===== src/rtl/alu_pkg.sv =====
// rtl/alu_pkg.sv - opcode, flag-bit and FSM-state definitions shared by seq_alu
package alu_pkg;
   localparam logic [7:0] OP_ADD  = 8'h01;
   localparam logic [7:0] OP_SUB  = 8'h02;
   localparam logic [7:0] OP_MUL  = 8'h03;
   localparam logic [7:0] OP_DIV  = 8'h04;
   localparam logic [7:0] OP_REM  = 8'h05;
   localparam logic [7:0] OP_AND  = 8'h06;
   localparam logic [7:0] OP_OR   = 8'h07;
   localparam logic [7:0] OP_XOR  = 8'h08;
   localparam logic [7:0] OP_NAND = 8'h09;
   localparam logic [7:0] OP_NOR  = 8'h0A;
   localparam logic [7:0] OP_XNOR = 8'h0B;
   localparam logic [7:0] OP_NOT  = 8'h0C;
   localparam logic [7:0] OP_SHL  = 8'h0D;
   localparam logic [7:0] OP_SHR  = 8'h0E;
   localparam logic [7:0] OP_CMP  = 8'h0F;

   localparam int FLG_Z  = 0;
   localparam int FLG_C  = 1;
   localparam int FLG_S  = 2;
   localparam int FLG_P  = 3;
   localparam int FLG_O  = 6;
   localparam int FLG_DZ = 7;

   typedef enum logic [1:0] {
      ST_IDLE = 2'd0,
      ST_BUSY = 2'd1,
      ST_DONE = 2'd2
   } state_t;
endpackage


===== src/rtl/alu_iter_muldiv.sv =====
// rtl/alu_iter_muldiv.sv - iterative shift-add multiplier / restoring divider, one step per clock
// The first step runs on the start edge from the raw operands, so WIDTH steps finish WIDTH-1 edges later.
module alu_iter_muldiv #(
   parameter int WIDTH = 8
) (
   input  logic             clk,
   input  logic             rst_n,
   input  logic             start,
   input  logic             div_mode,
   input  logic [WIDTH-1:0] a,
   input  logic [WIDTH-1:0] b,
   output logic             done,
   output logic [WIDTH-1:0] nxt_hi,
   output logic [WIDTH-1:0] nxt_lo
);
   localparam int CW = $clog2(WIDTH + 1);

   logic [WIDTH-1:0] hi_r, lo_r, opnd_r;
   logic             mode_r;
   logic [CW-1:0]    cnt_r;

   logic             running;
   logic             cur_mode;
   logic [WIDTH-1:0] cur_hi, cur_lo, cur_opnd;
   logic [WIDTH:0]   sum, shifted;
   logic [WIDTH-1:0] diff;

   assign running  = (cnt_r != '0);
   assign done     = running && (cnt_r == CW'(1));
   assign cur_mode = start ? div_mode : mode_r;
   assign cur_hi   = start ? '0 : hi_r;
   assign cur_lo   = start ? (div_mode ? a : b) : lo_r;
   assign cur_opnd = start ? (div_mode ? b : a) : opnd_r;

   // Multiply: hi:lo is partial product : remaining multiplier bits.
   // Divide: hi:lo is partial remainder : dividend bits shifting into quotient.
   always_comb begin
      sum     = {1'b0, cur_hi} + {1'b0, cur_opnd};
      shifted = {cur_hi, cur_lo[WIDTH-1]};
      diff    = shifted[WIDTH-1:0] - cur_opnd;
      nxt_hi  = cur_hi;
      nxt_lo  = cur_lo;
      if (cur_mode) begin
         if (shifted >= {1'b0, cur_opnd}) begin
            nxt_hi = diff;
            nxt_lo = {cur_lo[WIDTH-2:0], 1'b1};
         end else begin
            nxt_hi = shifted[WIDTH-1:0];
            nxt_lo = {cur_lo[WIDTH-2:0], 1'b0};
         end
      end else if (cur_lo[0]) begin
         {nxt_hi, nxt_lo} = {sum, cur_lo[WIDTH-1:1]};
      end else begin
         {nxt_hi, nxt_lo} = {1'b0, cur_hi, cur_lo[WIDTH-1:1]};
      end
   end

   always_ff @(posedge clk or negedge rst_n) begin
      if (!rst_n) begin
         hi_r   <= '0;
         lo_r   <= '0;
         opnd_r <= '0;
         mode_r <= 1'b0;
         cnt_r  <= '0;
      end else if (start || running) begin
         hi_r   <= nxt_hi;
         lo_r   <= nxt_lo;
         opnd_r <= cur_opnd;
         mode_r <= cur_mode;
         cnt_r  <= start ? CW'(WIDTH - 1) : cnt_r - CW'(1);
      end
   end
endmodule


===== src/rtl/seq_alu.sv =====
// rtl/seq_alu.sv - registered handshake ALU with iterative mul/div/rem
// Optional X_hi output (high product half / companion div result) enabled by ALU_WIDE_RESULT_EN.
module seq_alu
   import alu_pkg::*;
#(
   parameter int  WIDTH = 8,
   localparam int SHW   = $clog2(WIDTH)
) (
   input  logic             clk,
   input  logic             rst_n,
   input  logic             in_valid,
   output logic             in_ready,
   input  logic [7:0]       Selector,
   input  logic [WIDTH-1:0] A,
   input  logic [WIDTH-1:0] B,
   output logic             out_valid,
   input  logic             out_ready,
   output logic [WIDTH-1:0] X,
   output logic [7:0]       Flags
`ifdef ALU_WIDE_RESULT_EN
   ,
   output logic [WIDTH-1:0] X_hi
`endif
);
   state_t           state, state_nxt;
   logic [7:0]       op_r, op;
   logic             bz_r;
   logic             accept, is_md, md_done;
   logic [WIDTH-1:0] md_hi, md_lo;
   logic [WIDTH-1:0] res_x;
   logic             res_c, res_o, res_dz;
   logic [7:0]       res_f;
   logic [SHW-1:0]   sh;

   assign accept = (state == ST_IDLE) && in_valid;
   assign is_md  = (Selector == OP_MUL) || (Selector == OP_DIV) || (Selector == OP_REM);
   assign op     = (state == ST_BUSY) ? op_r : Selector;
   assign sh     = B[SHW-1:0];

   alu_iter_muldiv #(.WIDTH(WIDTH)) u_muldiv (
      .clk      (clk),
      .rst_n    (rst_n),
      .start    (accept && is_md),
      .div_mode (Selector != OP_MUL),
      .a        (A),
      .b        (B),
      .done     (md_done),
      .nxt_hi   (md_hi),
      .nxt_lo   (md_lo)
   );

   always_comb begin
      state_nxt = state;
      in_ready  = 1'b0;
      out_valid = 1'b0;
      case (state)
         ST_IDLE: begin
            in_ready = 1'b1;
            if (in_valid) state_nxt = is_md ? ST_BUSY : ST_DONE;
         end
         ST_BUSY: if (md_done) state_nxt = ST_DONE;
         ST_DONE: begin
            out_valid = 1'b1;
            if (out_ready) state_nxt = ST_IDLE;
         end
         default: state_nxt = ST_IDLE;
      endcase
   end

   always_comb begin
      res_x  = '0;
      res_c  = 1'b0;
      res_o  = 1'b0;
      res_dz = 1'b0;
      case (op)
         OP_ADD: begin
            {res_c, res_x} = {1'b0, A} + {1'b0, B};
            res_o = (A[WIDTH-1] == B[WIDTH-1]) && (res_x[WIDTH-1] != A[WIDTH-1]);
         end
         OP_SUB: begin
            {res_c, res_x} = {1'b0, A} - {1'b0, B};
            res_o = (A[WIDTH-1] != B[WIDTH-1]) && (res_x[WIDTH-1] != A[WIDTH-1]);
         end
         OP_MUL: begin
            res_x = md_lo;
            res_c = |md_hi;
            res_o = |md_hi;
         end
         OP_DIV: begin
            res_x  = md_lo;
            res_dz = bz_r;
         end
         OP_REM: begin
            res_x  = md_hi;
            res_dz = bz_r;
         end
         OP_AND:  res_x = A & B;
         OP_OR:   res_x = A | B;
         OP_XOR:  res_x = A ^ B;
         OP_NAND: res_x = ~(A & B);
         OP_NOR:  res_x = ~(A | B);
         OP_XNOR: res_x = ~(A ^ B);
         OP_NOT:  res_x = ~A;
         // The extra guard bit catches the last bit shifted out; it stays 0 for a zero shift.
         OP_SHL:  {res_c, res_x} = {1'b0, A} << sh;
         OP_SHR:  {res_x, res_c} = {A, 1'b0} >> sh;
         OP_CMP: begin
            res_x[0] = (A == B);
            res_x[1] = (A > B);
            res_x[2] = (A < B);
         end
         default: ;
      endcase

      res_f = '0;
      if (op >= OP_ADD && op <= OP_SHR) begin
         res_f[FLG_Z]  = (res_x == '0);
         res_f[FLG_C]  = res_c;
         res_f[FLG_S]  = res_x[WIDTH-1];
         res_f[FLG_P]  = ~^res_x;
         res_f[FLG_O]  = res_o;
         res_f[FLG_DZ] = res_dz;
      end else if (op == OP_CMP) begin
         res_f[2:0] = res_x[2:0];
      end
   end

`ifdef ALU_WIDE_RESULT_EN
   logic [WIDTH-1:0] res_hi;

   always_comb begin
      res_hi = '0;
      case (op)
         OP_MUL:  res_hi = md_hi;
         OP_DIV:  res_hi = md_hi;
         OP_REM:  res_hi = md_lo;
         default: res_hi = '0;
      endcase
   end

   always_ff @(posedge clk or negedge rst_n) begin
      if (!rst_n) X_hi <= '0;
      else if ((accept && !is_md) || md_done) X_hi <= res_hi;
   end
`endif

   always_ff @(posedge clk or negedge rst_n) begin
      if (!rst_n) begin
         state <= ST_IDLE;
         op_r  <= '0;
         bz_r  <= 1'b0;
         X     <= '0;
         Flags <= '0;
      end else begin
         state <= state_nxt;
         if (accept) begin
            op_r <= Selector;
            bz_r <= (B == '0);
         end
         if ((accept && !is_md) || md_done) begin
            X     <= res_x;
            Flags <= res_f;
         end
      end
   end
endmodule

===== config.mk =====
export PLATFORM = ihp-sg13g2
export DESIGN_NAME = seq_alu
export DESIGN_NICKNAME = d
export VERILOG_FILES = /design/src/rtl/alu_pkg.sv /design/src/rtl/alu_iter_muldiv.sv /design/src/rtl/seq_alu.sv
export SDC_FILE = /design/constraint.sdc
export NUM_CORES = 1
export LEC_CHECK = 0
export BUFFER_PORTS_ARGS = -buffer_cell sg13g2_buf_2
export CAP_MARGIN = 15
export CORE_ASPECT_RATIO = 1.1
export CORE_UTILIZATION = 44
export CTS_CLUSTER_DIAMETER = 50
export DETAILED_ROUTE_END_ITERATION = 8
export GPL_ROUTABILITY_DRIVEN = 0
export PLACE_DENSITY = 0.6
export SYNTH_ARGS = -nofsm -noshare
export SYNTH_HDL_FRONTEND = slang
export SYNTH_SLANG_ARGS = --single-unit

===== constraint.sdc =====
create_clock -name clk -period 5.5 [get_ports clk]
set_clock_uncertainty 0.05 [all_clocks]
set_input_delay 0.55 -clock clk [delete_from_list [all_inputs] [get_ports clk]]
set_output_delay 0.55 -clock clk [all_outputs]
set_load 0.05 [all_outputs]

; After elaboration in Yosys (flattened, before gate mapping)
; Index checks and enable logic that the tools add are counted.
[op_classes]
add_sub_neg = 5
magnitude_cmp = 5
eq_ne = 30
n_shift = 2
muxes = 30
bitwise = 7
reduce_logical = 21
[ops]
columns = op, count
row1 = $mux 8, 11
row2 = $pmux 5 s13, 1
row3 = $eq 8x4->1 const B, 8
row4 = $eq 8x3->1 const B, 6
row5 = $pmux 3 s14, 1
row6 = $not 8->8, 4
row7 = $eq 8x2->1 const B, 3
row8 = $add 8x8->9, 2
row9 = $logic_not 8->1, 2
row10 = $mux 2, 5
row11 = $ge 9x8->1, 1
row12 = $shl 8x3->9, 1
row13 = $shr 9x3->9, 1
row14 = $sub 8x8->9, 1
row15 = $and 8x8->8, 1
row16 = $eq 8x1->1 const B, 1
row17 = $eq 8x8->1, 1
row18 = $ge 8x1->1 const B, 1
row19 = $gt 8x8->1, 1
row20 = $le 8x4->1 const B, 1
row21 = $lt 8x8->1, 1
row22 = $ne 8x2->1 const B, 1
row23 = $or 8x8->8, 1
row24 = $reduce_or 8->1, 1
row25 = 23 further kinds, 43
[word_totals]
regBits = 54
input_bits = 28
output_inout_bits = 18
wordCells = 110

; Longest topological paths before layout
; Gate-level depths: netlist of run 1.
[logic_depth]
depth_word = 11
ltp_mapped = 19

; By module
; A second synthesis of run 1 with hierarchy kept.
[unflattened]
hier_cells = 1008
area_unflattened_um2 = 12601.6
[by_module_without_submodules]
columns = mod, n_inst, cells_each, area_per_inst_um2, seq_area_each_um2
row1 = seq_alu, 1, 551, 6794.1, 1224.7
row2 = alu_iter_muldiv, 1, 457, 5807.6, 1420.7

; Worst setup path before layout of run 1
; No wires, ideal clock.
[synth_path]
path_kind = input to register
start = in Selector[6]
end = reg Flags[3]
arrival_ns = 2.711
t_required_ns = 5.318
setup_slack_ns = 2.607
path_stages = 18
path_cell_list = nor4_2 and4_1 buf_8 nand3b_1 buf_4 a22oi_1 buf_4 and4_1 buf_8 nor2_1 a221oi_1 a21o_1 buf_2 and3_1 o21ai_1 a221oi_1 nor4_2 o21ai_1
[synth_via]
elab_chain_cells = 11
word_cells_on_any_way = 49
cone_classes = add/sub: 2 / order compare: 3 / eq/ne: 19 / mux: 16 / reduce/logical: 9
[synth_lines]
columns = element, line_no
row1 = start: declaration, seq_alu.sv:13  ; input logic [7:0] Selector,
row2 = $eq 8x2->1 / $eq 8x3->1 (equally long branches), seq_alu.sv:36  ; assign is_md = (Selector == OP_MUL) || (Selector == OP_DIV) || (Selector == OP_REM);
row3 = $logic_or 1x1->1 (2 in series), seq_alu.sv:36
row4 = $logic_and 1x1->1, seq_alu.sv:43  ; .start (accept && is_md),
row5 = "$mux 8, on equally long branches", "alu_iter_muldiv.sv:31, alu_iter_muldiv.sv:32, alu_iter_muldiv.sv:33"
row6 = "$add 8x8->9, or another cell as far along", alu_iter_muldiv.sv:38  ; sum = {1'b0, cur_hi} + {1'b0, cur_opnd};
row7 = "$mux 8, or another cell as far along", alu_iter_muldiv.sv:51  ; end else if (cur_lo[0]) begin
row8 = $mux 8, alu_iter_muldiv.sv:43  ; if (cur_mode) begin
row9 = $pmux 3 s14 / $pmux 5 s13 (equally long branches), seq_alu.sv:75  ; case (op)
row10 = $reduce_xnor 8->1, seq_alu.sv:120  ; res_f[FLG_P] = ~^res_x;
row11 = $mux 1, seq_alu.sv:116  ; if (op >= OP_ADD && op <= OP_SHR) begin
row12 = end signal: assignment, seq_alu.sv:162  ; Flags <= res_f;
row13 = end: declaration, seq_alu.sv:19  ; output logic [7:0] Flags
; Several ways; a longest one is shown, not always the timed one.
; A chain may end at the register's enable or synchronous reset.

; Final worst setup path of run 1
; Ends and elaborated chain as after synthesis.

==> results of run 1 <==
[routing by layer]
metal   vias to the layer above  track usage  share of wire
Metal5                        -            0        0.00097
Metal3                      410        0.155           0.41
Metal2                     3663        0.292           0.49
Metal1                     3722            -              -
Metal4                        9      0.00811           0.10
[power breakdown]
group / switching [mW] / internal (mW) / total [mW]
Clock: 0.102 / 0.122 / 0.224
Sequential: 0.0767 / 0.689 / 0.765
Combinational: 0.529 / 0.321 / 0.850
Total: 0.708 / 1.13 / 1.84
[flip-flops by register name, indices dropped and copies added, names as in the netlist]
name and flops:
Flags 6, u_muldiv.mode_r 1, op_r 8, state 2, u_muldiv.hi_r 8, bz_r 1, u_muldiv.opnd_r 8, u_muldiv.cnt_r 4
u_muldiv.lo_r 8, X 8
[worst paths after layout]
kind	start	slack, ns	to
worst max-delay path	Selector[6]	2.07	Flags[3]$_DFFE_PN0P_
worst max register to register	state[1]$_DFFE_PN0P_	2.20	Flags[3]$_DFFE_PN0P_
worst min-delay path	Flags[7]$_DFFE_PN0P_	0.24	Flags[7]$_DFFE_PN0P_
worst min register to register	Flags[7]$_DFFE_PN0P_	0.24	Flags[7]$_DFFE_PN0P_
max in group asynchronous	rst_n	4.00	op_r[3]$_DFFE_PN0P_
min in group asynchronous	rst_n	0.55	Flags[3]$_DFFE_PN0P_
[cell usage in the layout (no fill, tap or decap), types with 28 or more instances in the layout]
cell type,n
sg13g2_nor3_1,36
sg13g2_inv_1,50
sg13g2_o21ai_1,111
sg13g2_a21oi_1,84
sg13g2_buf_2,43
sg13g2_nand2_1,93
sg13g2_mux2_1,57
sg13g2_dfrbpq_1,54
sg13g2_a221oi_1,46
sg13g2_nor2_1,65
sg13g2_nor2b_1,28
sg13g2_buf_1,84
sg13g2_nand3_1,40
[metrics by stage]
step	setup slack (ns)	utilization	hold slack [ns]	power, mW
floorplan	2.61	-	0.222	1.40
global placement	2.05	0.446	0.233	1.61
detailed placement	1.96	0.446	0.234	1.61
CTS	2.15	0.454	0.244	1.84
global route	1.86	0.454	0.255	1.95
finish	2.07	0.454	0.240	1.84
[area by class of cell]
type | instances | area [um^2] | share of cell area
tie cells | 2 | 14.5 | 0.00115
flip-flops and latches | 54 | 2650 | 0.210
multi-input cells | 808 | 8440 | 0.670
clock buffers | 9 | 212 | 0.0169
repair buffers | 127 | 1000 | 0.0794
inverters | 49 | 272 | 0.0216
clock inverters | 2 | 10.9 | 0.000865
[kinds of logic after synthesis]
kind of cell,share of synthesized area
AO/OA/AOI/OAI,0.249
flip-flops,0.214
other,0.000588
multiplexers,0.0838
XOR/XNOR,0.0435
AND/OR/NAND/NOR,0.307
buffers and inverters,0.101
[worst reg2reg max path: stages (launching register included)]
cell             delay [ns]
sg13g2_dfrbpq_1        0.26
sg13g2_nand2b_1        0.21
sg13g2_buf_1           0.22
sg13g2_nand3_1         0.26
sg13g2_a221oi_1        0.58
sg13g2_buf_1           0.27
sg13g2_a221oi_1        0.13
sg13g2_a21oi_1         0.17
sg13g2_or3_1           0.12
sg13g2_or4_1           0.13
sg13g2_a21o_1          0.17
sg13g2_a21o_1          0.12
sg13g2_nand3_1         0.15
sg13g2_a221oi_1        0.21
sg13g2_nor4_2          0.08
sg13g2_o21ai_1         0.04
==> implementation parameters, run 1 <==
Parameter                              Value

Setup path
  Critical Path End Type    flip-flop
  Critical path's top delay family    simple AND/OR/NAND/NOR gates
  Total buffers and inverters traversed by the critical path    3
  Library cell contributing the largest single delay on the critical path    sg13g2_nand4_1
  R2r worst-path depth    15
  CP max FO    8
  Slowest stage delay, CP    between 0.3 and 0.4 ns
  Crit path DAT    3.44 ns
  Critical path data required time    between 5 and 6 ns
  Cells along the critical path    buf_2 > nor4_2 > and4_1 > buf_1 > nand3b_1 > a22oi_1 > buf_1 > nand4_1 > nand4_1 > nand3_1 > a221oi_1 > xor2_1 > nand2b_1 > nor4_1 > nor4_2 > o21ai_1
  Element type at the critical path start    input pin
  Worst Path Class, Setup    in -> reg
  Path length in cells of the critical path    16

STA
  Max Freq    just under 0.3 GHz
  Total count of hold-check failures in the final report    0
  Fin. max-slew vios    0
  Pins over their fanout limit    0
  Final Setup Violations    0
  Transition time of the tightest slew-check pin    roughly 0.79 ns
  Normalized max-slew margin    0.684
  Sum of negative setup slack    0 ns
  Minimum clock period    about 3.4 ns
  Fraction of the cycle the final worst path needs    0.624
  Unrepaired setup endpoints after global routing    false

Clock network
  Number of hold-repair buffers added at the cts stage    0
  CTS tree    done
  Total setup buffers inserted after CTS    0
  Num CTS Buffers    9
  H-tree depth reported by CTS    3
  Clock root buffer    sg13g2_buf_8
  Number of clock sinks    54
  # resized after CTS    0
  Clock-pin slew on the worst setup and hold paths    about 0.040 ns
  Worst-Skew Late Latency    approximately 0.19 ns
  Maximum buffer depth of the clock tree    2

Floorplan
  Number of I/O pins    46
  Placeable Area    ~0.028 mm^2
  Tapcell Cnt    0
  Width of the chip    195 um
  Floorplan die height    211 um
  Area of the die    0.0410 mm^2
  Num rows    46
  Initial standard-cell utilization of the core    0.445

Routing
  Drt drc    0
  Post-detailed-routing wire length    between 30 and 40 mm
  Metal2 wire length    between 15 and 20 mm
  Post-detailed-route wirelength per cell    roughly 32 um
  Antenna Nets Post-Route    0
  Initial detailed-routing violation count    686
  Metal4 WL post-DR    3.44 mm
  Vias after detailed routing    between 7000 and 8000
  Metal3 wire length    between 10 and 15 mm
  Initial DRT Pass Iterations    5
  Number of vias per cell    ~7.4

Synthesis
  Fraction of the yosys area taken by sequential cells    0.214
  Most common flop cell mapped by yosys    sg13g2_dfrbpq_1
  Top cells by area in the synthesized netlist    sg13g2_dfrbpq_1, sg13g2_mux2_1, sg13g2_o21ai_1
  Synthesis warning total    1
  Mean Syn Cell Area    about 12 um^2
  #FFs+latches synth    54
  Syn Inst Count    between 1000 and 1500
  Distinct cell type count after synthesis    35
  Cell area after synthesis    between 0.01 and 0.015 mm^2
  Most used standard cell by instance count after synthesis    sg13g2_o21ai_1
  Post-synth top area cell    sg13g2_dfrbpq_1
  Top cell type's share of synthesized area    0.214
  Commonest cells in the netlist    sg13g2_o21ai_1, sg13g2_buf_1, sg13g2_nand2_1

Cells and area
  Post-Layout Cell Count    around 1100
  Final standard cell area without fillers    0.0126 mm^2
  Share of final-layout standard cells stronger than drive strength 1    0.0580
  Total Nets Final    roughly 1100
  Area Growth Syn to Fin    2.07%
  Filler Cells Inserted    ~1800
  Antenna Cells    0

Run status
  Run status    finished clean

Power and ir drop
  Worst voltage drop across the vdd grid    4400 uV
  LEAKAGE    978 nW
  PD cells    approximately 150 mW/mm^2

Global route
  All-layer global routing usage    0.110
  Number of antenna violations at the first check in global routing    0
  Global route total overflow    0
  First-pass GRT wire length    roughly 52 mm
  Via count of the first global-routing pass    about 7300
  Maximum number of pins on one net before global-route repair    9

Place
  Cell Area, Placed    0.0124 mm^2
  Count of port buffers added during placement    43
  Half-perimeter wire length of the detailed placement result    roughly 28 mm
  Count of placed standard cells including taps    1040

Hold path
  Type of the most critical hold path    reg -> reg
  Cell depth of the worst hold path    2

Job
  Max_cap viols    0
No activity file was read; power rests on OpenSTA's default activity.
==> inputs of run 2 (changes only) <==
--- a/config.mk
+++ b/config.mk
@@ -5,6 +5,7 @@
 export SDC_FILE = /design/constraint.sdc
 export NUM_CORES = 1
 export LEC_CHECK = 0
+export ABC_AREA = 1
 export BUFFER_PORTS_ARGS = -buffer_cell sg13g2_buf_2
 export CAP_MARGIN = 15
 export CORE_ASPECT_RATIO = 1.1
==> constraint.sdc (replaced) <==
create_clock -name clk -period 3.2 [get_ports clk]
set_clock_uncertainty 0.05 [all_clocks]
set_input_delay 0.32 -clock clk [delete_from_list [all_inputs] [get_ports clk]]
set_output_delay 0.32 -clock clk [all_outputs]
set_load 0.05 [all_outputs]
==> implementation parameters, run 2 <==
Parameter                              Value

Setup path
  Total buffers and inverters traversed by the critical path    3
  Critical Path End Type    flip-flop
  Element type at the critical path start    input pin
  Critical path data required time    between 3 and 4 ns
  Worst Path Class, Setup    in -> reg
  CP max FO    8
  Crit path DAT    about 3 ns
  Most common cell on crit path    sg13g2_nand2_2
  Slowest stage delay, CP    between 0.2 and 0.25 ns
  Critical path's top delay family    simple AND/OR/NAND/NOR gates
  Library cell contributing the largest single delay on the critical path    sg13g2_o21ai_1

Cells and area
  Filler Cells Inserted    ~1500
  Combined area of the multi-input logic cells    between 0.006 and 0.007 mm^2
  Antenna Cells    0
  Sequential Area    ~0.0026 mm^2
  Leading cell types in the layout, fill and taps excluded    sg13g2_nand2_1, sg13g2_nor2_1, sg13g2_inv_1, sg13g2_a21oi_1, sg13g2_o21ai_1
  Leading cell type in the layout, fill and taps excluded    sg13g2_nand2_1
  Total Nets Final    994
  Area Growth Syn to Fin    6.48%
  Share of final-layout standard cells stronger than drive strength 1    0.116

STA
  Final Setup Violations    0
  Fraction of the cycle the final worst path needs    0.920
  Total count of hold-check failures in the final report    0
  Final Hold Slack    ~0.24 ns
  Transition time of the tightest slew-check pin    between 0.4 and 0.5 ns
  Setup ws final    ~0.26 ns
  Max Freq    ~0.34 GHz
  Normalized max-slew margin    0.828
  Fin. max-slew vios    0
  Unrepaired setup endpoints after global routing    false
  Minimum clock period    ~2.9 ns
  Pins over their fanout limit    0
  Sum of negative setup slack    0 ns

Routing
  Metal3 wire length    between 10 and 15 mm
  Initial DRT Pass Iterations    5
  Post-detailed-route wirelength per cell    around 26 um
  Drt drc    0
  Vias after detailed routing    ~6200
  Number of vias per cell    around 6.4
  Post-detailed-routing wire length    about 25 mm
  Initial detailed-routing violation count    ~540
  Metal2 wire length    12.6 mm
  Metal4 WL post-DR    1.71 mm
  Antenna Nets Post-Route    0

Clock network
  Maximum buffer depth of the clock tree    2
  Clock-pin slew on the worst setup and hold paths    0.03 ns
  H-tree depth reported by CTS    3
  Number of clock sinks    54
  Worst-Skew Late Latency    approximately 0.18 ns
  CTS tree    done
  Num CTS Buffers    9
  Clock root buffer    sg13g2_buf_8

Synthesis
  Most common flop cell mapped by yosys    sg13g2_dfrbpq_1
  Commonest cells in the netlist    sg13g2_nand2_1, sg13g2_nor2_1, sg13g2_inv_1
  Synthesis warning total    1
  Post-synthesis share of cell area spent on and, or, nand and nor gates    0.394
  Top cell type's share of synthesized area    0.270
  Combinational family with the most area after synthesis    simple AND/OR/NAND/NOR gates
  Post-synth top area cell    sg13g2_dfrbpq_1
  Cell area after synthesis    about 0.0098 mm^2
  Xor-xnor portion of the synthesized cell area    0.0207
  Mean Syn Cell Area    between 10 and 15 um^2
  Syn Inst Count    about 900
  Most used standard cell by instance count after synthesis    sg13g2_nand2_1
  Top cells by area in the synthesized netlist    sg13g2_dfrbpq_1, sg13g2_nand2_1, sg13g2_nor2_1
  Distinct cell type count after synthesis    33
  #FFs+latches synth    54
  Fraction of the mapped netlist area in compound gates    0.187
  Share of cell area taken by muxes after synthesis    0.0204
  Fraction of the yosys area taken by sequential cells    0.270

Power and ir drop
  LEAKAGE    738 nW
  Sum of internal, switching and leakage power    2.89 mW
  PD cells    about 280 mW/mm^2
  Worst voltage drop across the vdd grid    approximately 12000 uV

Floorplan
  Initial standard-cell utilization of the core    0.447
  Width of the chip    around 180 um
  Placeable Area    roughly 0.022 mm^2
  Number of I/O pins    46
  Num rows    41
  Tapcell Cnt    0
  Area of the die    between 0.03 and 0.04 mm^2
  Floorplan die height    about 190 um

Hold path
  Type of the most critical hold path    reg -> reg

Global route
  Number of antenna violations at the first check in global routing    0
  First-pass GRT wire length    roughly 38 mm
  Global route total overflow    0
  All-layer global routing usage    0.0980
  Maximum number of pins on one net before global-route repair    9
  Via count of the first global-routing pass    between 5000 and 6000

Place
  Minimum setup slack after placement    0.0666 ns
  Half-perimeter wire length of the detailed placement result    20.4 mm
  Count of port buffers added during placement    43

Run status
  Run status    finished clean

Job
  Max_cap viols    0
## run 2: changes by cell type in the layout (fill, tap and decap cells not counted), moves of 15 or more
cell             before  now
sg13g2_nand2_1       93  169
sg13g2_a221oi_1      46    8
sg13g2_nand3_1       40   61
sg13g2_nor3_1        36   12
sg13g2_xnor2_1       21    6
sg13g2_nor2_1        65  121
sg13g2_mux2_1        57   11
sg13g2_inv_1         50  117
sg13g2_a21o_1        27    5
sg13g2_nand2b_1      27   10
sg13g2_or2_1         22    0
sg13g2_nand2_2        3   36
sg13g2_o21ai_1      111   76
sg13g2_buf_1         84   49
## run 2: power by group
part	switching, mW	internal (mW)	total (mW)
logic	0.831	0.422	1.25
registers	0.0722	1.19	1.26
clock network	0.167	0.209	0.377
total	1.07	1.82	2.89
## run 2: worst paths after layout
kind                                                     from                        endpoint  slack [ns]  depth (start not counted)
worst max register to register           state[0]$_DFFE_PN0P_            Flags[1]$_DFFE_PN0P_        0.36                         26
min in group asynchronous                               rst_n  u_muldiv.opnd_r[6]$_DFFE_PN0P_        0.35                          1
worst min register to register  u_muldiv.cnt_r[3]$_DFFE_PN0P_   u_muldiv.cnt_r[3]$_DFFE_PN0P_        0.24                          2
max in group asynchronous                               rst_n             op_r[2]$_DFFE_PN0P_        1.91                          4
worst max-delay path                              Selector[6]            Flags[1]$_DFFE_PN0P_        0.26                         27
worst min-delay path            u_muldiv.cnt_r[3]$_DFFE_PN0P_   u_muldiv.cnt_r[3]$_DFFE_PN0P_        0.24                          2
## run 2: what timing repair did
action                     in CTS  in global routing
hold buffers                    0                  0
gates resized for setup         0                  1
setup buffers                   0                  3
setup endpoints to repair       0                  3
## run 2: logic make-up (layout without fill, tap and decap cells)
kind of cell | Yosys count | count (layout)
buf+inv | 159 | 228
mux | 11 | 11
compound gates | 190 | 190
flops | 54 | 54
xor+xnor | 14 | 14
other cells | 1 | 2
simple gates | 467 | 467
## run 2: routing by layer
metal   global-route usage  up-vias  share of wire
Metal3               0.146      235           0.42
Metal1                   -     3090              -
Metal5                   0        -       0.000041
Metal4             0.00452        2          0.069
Metal2               0.254     2862           0.51
## run 2: worst register-to-register path: cells and delay by family (launching register included)
family	cells	stage delay, ns
AND/OR/NAND/NOR	21	1.74
flip-flops	1	0.20
buffers and inverters	2	0.29
AO/OA/AOI/OAI	3	0.45
## run 2: metrics by stage
stage	instances	utilization	area, um^2
finish	966	0.476	10400
global route	966	0.476	10400
CTS	963	0.474	10400
detailed placement	952	0.464	10200
global placement	952	0.464	10200
floorplan	897	-	9810
## run 2: area by class of cell
type	count	share of cell area
timing repair buffer	96	0.0755
clock inverter	2	0.00104
tie	2	0.00139
clock buffer	9	0.0203
inverter	121	0.0645
multi-input combinational	682	0.584
sequential	54	0.253
==> inputs of run 3 (changes only) <==
--- a/config.mk
+++ b/config.mk
@@ -5,7 +5,6 @@
 export SDC_FILE = /design/constraint.sdc
 export NUM_CORES = 1
 export LEC_CHECK = 0
-export ABC_AREA = 1
 export BUFFER_PORTS_ARGS = -buffer_cell sg13g2_buf_2
 export CAP_MARGIN = 15
 export CORE_ASPECT_RATIO = 1.1
==> implementation parameters, run 3 (synthesis results as in run 1) <==
Parameter                              Value

Run status
  Run status    finished clean

Clock network
  Maximum buffer depth of the clock tree    2
  Total setup buffers inserted after CTS    0
  Worst-Skew Late Latency    0.18 ns
  Clock root buffer    sg13g2_buf_8
  H-tree depth reported by CTS    3
  CTS tree    done
  Clock-pin slew on the worst setup and hold paths    roughly 0.030 ns
  Num CTS Buffers    9
  # resized after CTS    0
  Number of hold-repair buffers added at the cts stage    0
  Number of clock sinks    54

Routing
  Antenna Nets Post-Route    0
  Vias after detailed routing    between 7000 and 8000
  Post-detailed-route wirelength per cell    approximately 32 um
  Metal2 wire length    approximately 17 mm
  Number of vias per cell    around 7.3
  Metal3 wire length    between 10 and 15 mm
  Initial DRT Pass Iterations    5
  Metal4 WL post-DR    ~3.0 mm
  Drt drc    0
  Initial detailed-routing violation count    572
  Post-detailed-routing wire length    ~34 mm

Setup path
  Slack of the worst reg-to-reg path    about 0.27 ns
  Critical Path End Type    flip-flop
  Cells along the critical path    nand2b_1 > buf_1 > nand3_1 > a221oi_1 > buf_1 > buf_1 > a22oi_1 > nand3_1 > a221oi_1 > nand4_1 > a21o_1 > xor2_1 > nand2b_1 > nor4_1 > nor4_2 > o21ai_1
  Library cell contributing the largest single delay on the critical path    sg13g2_a221oi_1
  Worst reg2reg path endpoint    Flags[3]$_DFFE_PN0P_
  Crit. Startpoint    state[0]$_DFFE_PN0P_
  RR Startpoint    state[0]$_DFFE_PN0P_
  Critical path data required time    3.20 ns
  Element type at the critical path start    flip-flop
  Slowest stage delay, CP    roughly 0.28 ns
  Worst Path Class, Setup    reg -> reg
  Crit path DAT    just under 3 ns
  CP max FO    8
  R2r worst-path depth    16
  Timing endpoint of the critical path    Flags[3]$_DFFE_PN0P_
  Most common cell on crit path    sg13g2_buf_1

Power and ir drop
  LEAKAGE    around 960 nW
  Cell-internal power    a little under 2 mW
  Share of power burned in the clock network    0.121
  Power dissipated by switching net loads    between 1 and 1.5 mW
  Worst voltage drop across the vdd grid    2330 uV
  Sequential Power Share    0.413
  Proportion of power drawn by combinational gates    0.467
  Sum of internal, switching and leakage power    3.17 mW
  PD cells    about 250 mW/mm^2
  Net switching fraction of the power    0.382

Floorplan
  Number of I/O pins    46
  Num rows    46
  Initial standard-cell utilization of the core    0.445
  Placeable Area    around 0.028 mm^2
  Tapcell Cnt    0
  Area of the die    just over 0.04 mm^2
  Floorplan die height    between 200 and 250 um
  Width of the chip    roughly 200 um

STA
  Unrepaired setup endpoints after global routing    false
  Pins over their fanout limit    0
  Sum of negative setup slack    0 ns
  Normalized max-slew margin    0.801
  Fraction of the cycle the final worst path needs    0.914
  Final Hold Slack    between 0.2 and 0.25 ns
  Total count of hold-check failures in the final report    0
  Max Freq    0.342 GHz
  Fin. max-slew vios    0
  Final Setup Violations    0
  Transition time of the tightest slew-check pin    between 0.4 and 0.5 ns
  Minimum clock period    between 2 and 3 ns

Hold path
  Type of the most critical hold path    reg -> reg
  Worst hold path startpoint    Flags[7]$_DFFE_PN0P_

Global route
  Number of antenna violations at the first check in global routing    0
  Maximum number of pins on one net before global-route repair    9
  Global route total overflow    0
  Via count of the first global-routing pass    7469
  First-pass GRT wire length    between 50 and 60 mm
  All-layer global routing usage    0.110

Place
  Count of port buffers added during placement    43
  Half-perimeter wire length of the detailed placement result    28.3 mm
  Cell Area, Placed    0.0126 mm^2

Job
  Max_cap viols    0

Cells and area
  Share of final-layout standard cells stronger than drive strength 1    0.0621
  Antenna Cells    0
  Leading cell type in the layout, fill and taps excluded    sg13g2_o21ai_1
  Total Nets Final    about 1100
  Combined area of the multi-input logic cells    ~0.0084 mm^2
  Final standard cell area without fillers    0.0128 mm^2
  Sequential Area    ~0.0026 mm^2
  Filler Cells Inserted    1821
  Leading cell types in the layout, fill and taps excluded    sg13g2_o21ai_1, sg13g2_buf_1, sg13g2_nand2_1, sg13g2_a21oi_1, sg13g2_nor2_1
  Area Growth Syn to Fin    3.85%
==> run 3: cell count changes in the layout (fill, tap and decap cells not counted), moves of 35 or more <==
cell and delta:
sg13g2_nand2_1 -76, sg13g2_mux2_1 +46, sg13g2_a221oi_1 +38, sg13g2_inv_1 -67, sg13g2_nor2_1 -56, sg13g2_o21ai_1 +35
sg13g2_buf_1 +57
==> run 3: area by class of cell <==
type,count,share of cell area
clock buffer,9,0.0166
tie,2,0.00113
sequential,54,0.206
timing repair buffer,155,0.0952
clock inverter,2,0.000850
inverter,49,0.0212
multi-input combinational,808,0.659
==> run 3: through the flow <==
stage	worst slack, ns	cells	utilization
floorplan	0.537	1033	-
global placement	0.229	1068	0.454
detailed placement	0.166	1068	0.454
CTS	0.336	1079	0.462
global route	0.0239	1079	0.462
finish	0.275	1079	0.462
==> run 3: worst min path at each step <==
stage | end | depth (start not counted)
finish | Flags[7]$_DFFE_PN0P_ | 2
global route | Flags[7]$_DFFE_PN0P_ | 2
CTS | Flags[7]$_DFFE_PN0P_ | 2
detailed placement | Flags[7]$_DFFE_PN0P_ | 2
global placement | Flags[7]$_DFFE_PN0P_ | 2
floorplan | u_muldiv.lo_r[2]$_DFFE_PN0P_ | 2
==> run 3: worst max-delay path: cells and delay by family, from the launching register on <==
family,cells,cell delay (ns)
flip-flops,1,0.26
XOR/XNOR,1,0.13
buffers and inverters,3,0.47
AND/OR/NAND/NOR,7,1.04
AO/OA/AOI/OAI,5,0.83
==> run 3: power groups by stage <==
stage | Sequential, mW | Combinational (mW) | Clock (mW)
floorplan | 1.34 | 1.06 | 0
global placement | 1.32 | 1.45 | 0
detailed placement | 1.32 | 1.45 | 0
CTS | 1.31 | 1.46 | 0.389
global route | 1.32 | 1.62 | 0.413
finish | 1.31 | 1.48 | 0.382
==> run 3: routing by layer <==
layer,share of wire,vias to the layer above,track usage
Metal1,-,3778,-
Metal2,0.50,3710,0.296
Metal3,0.41,435,0.156
Metal4,0.088,4,0.00606
Metal5,0.00038,-,0
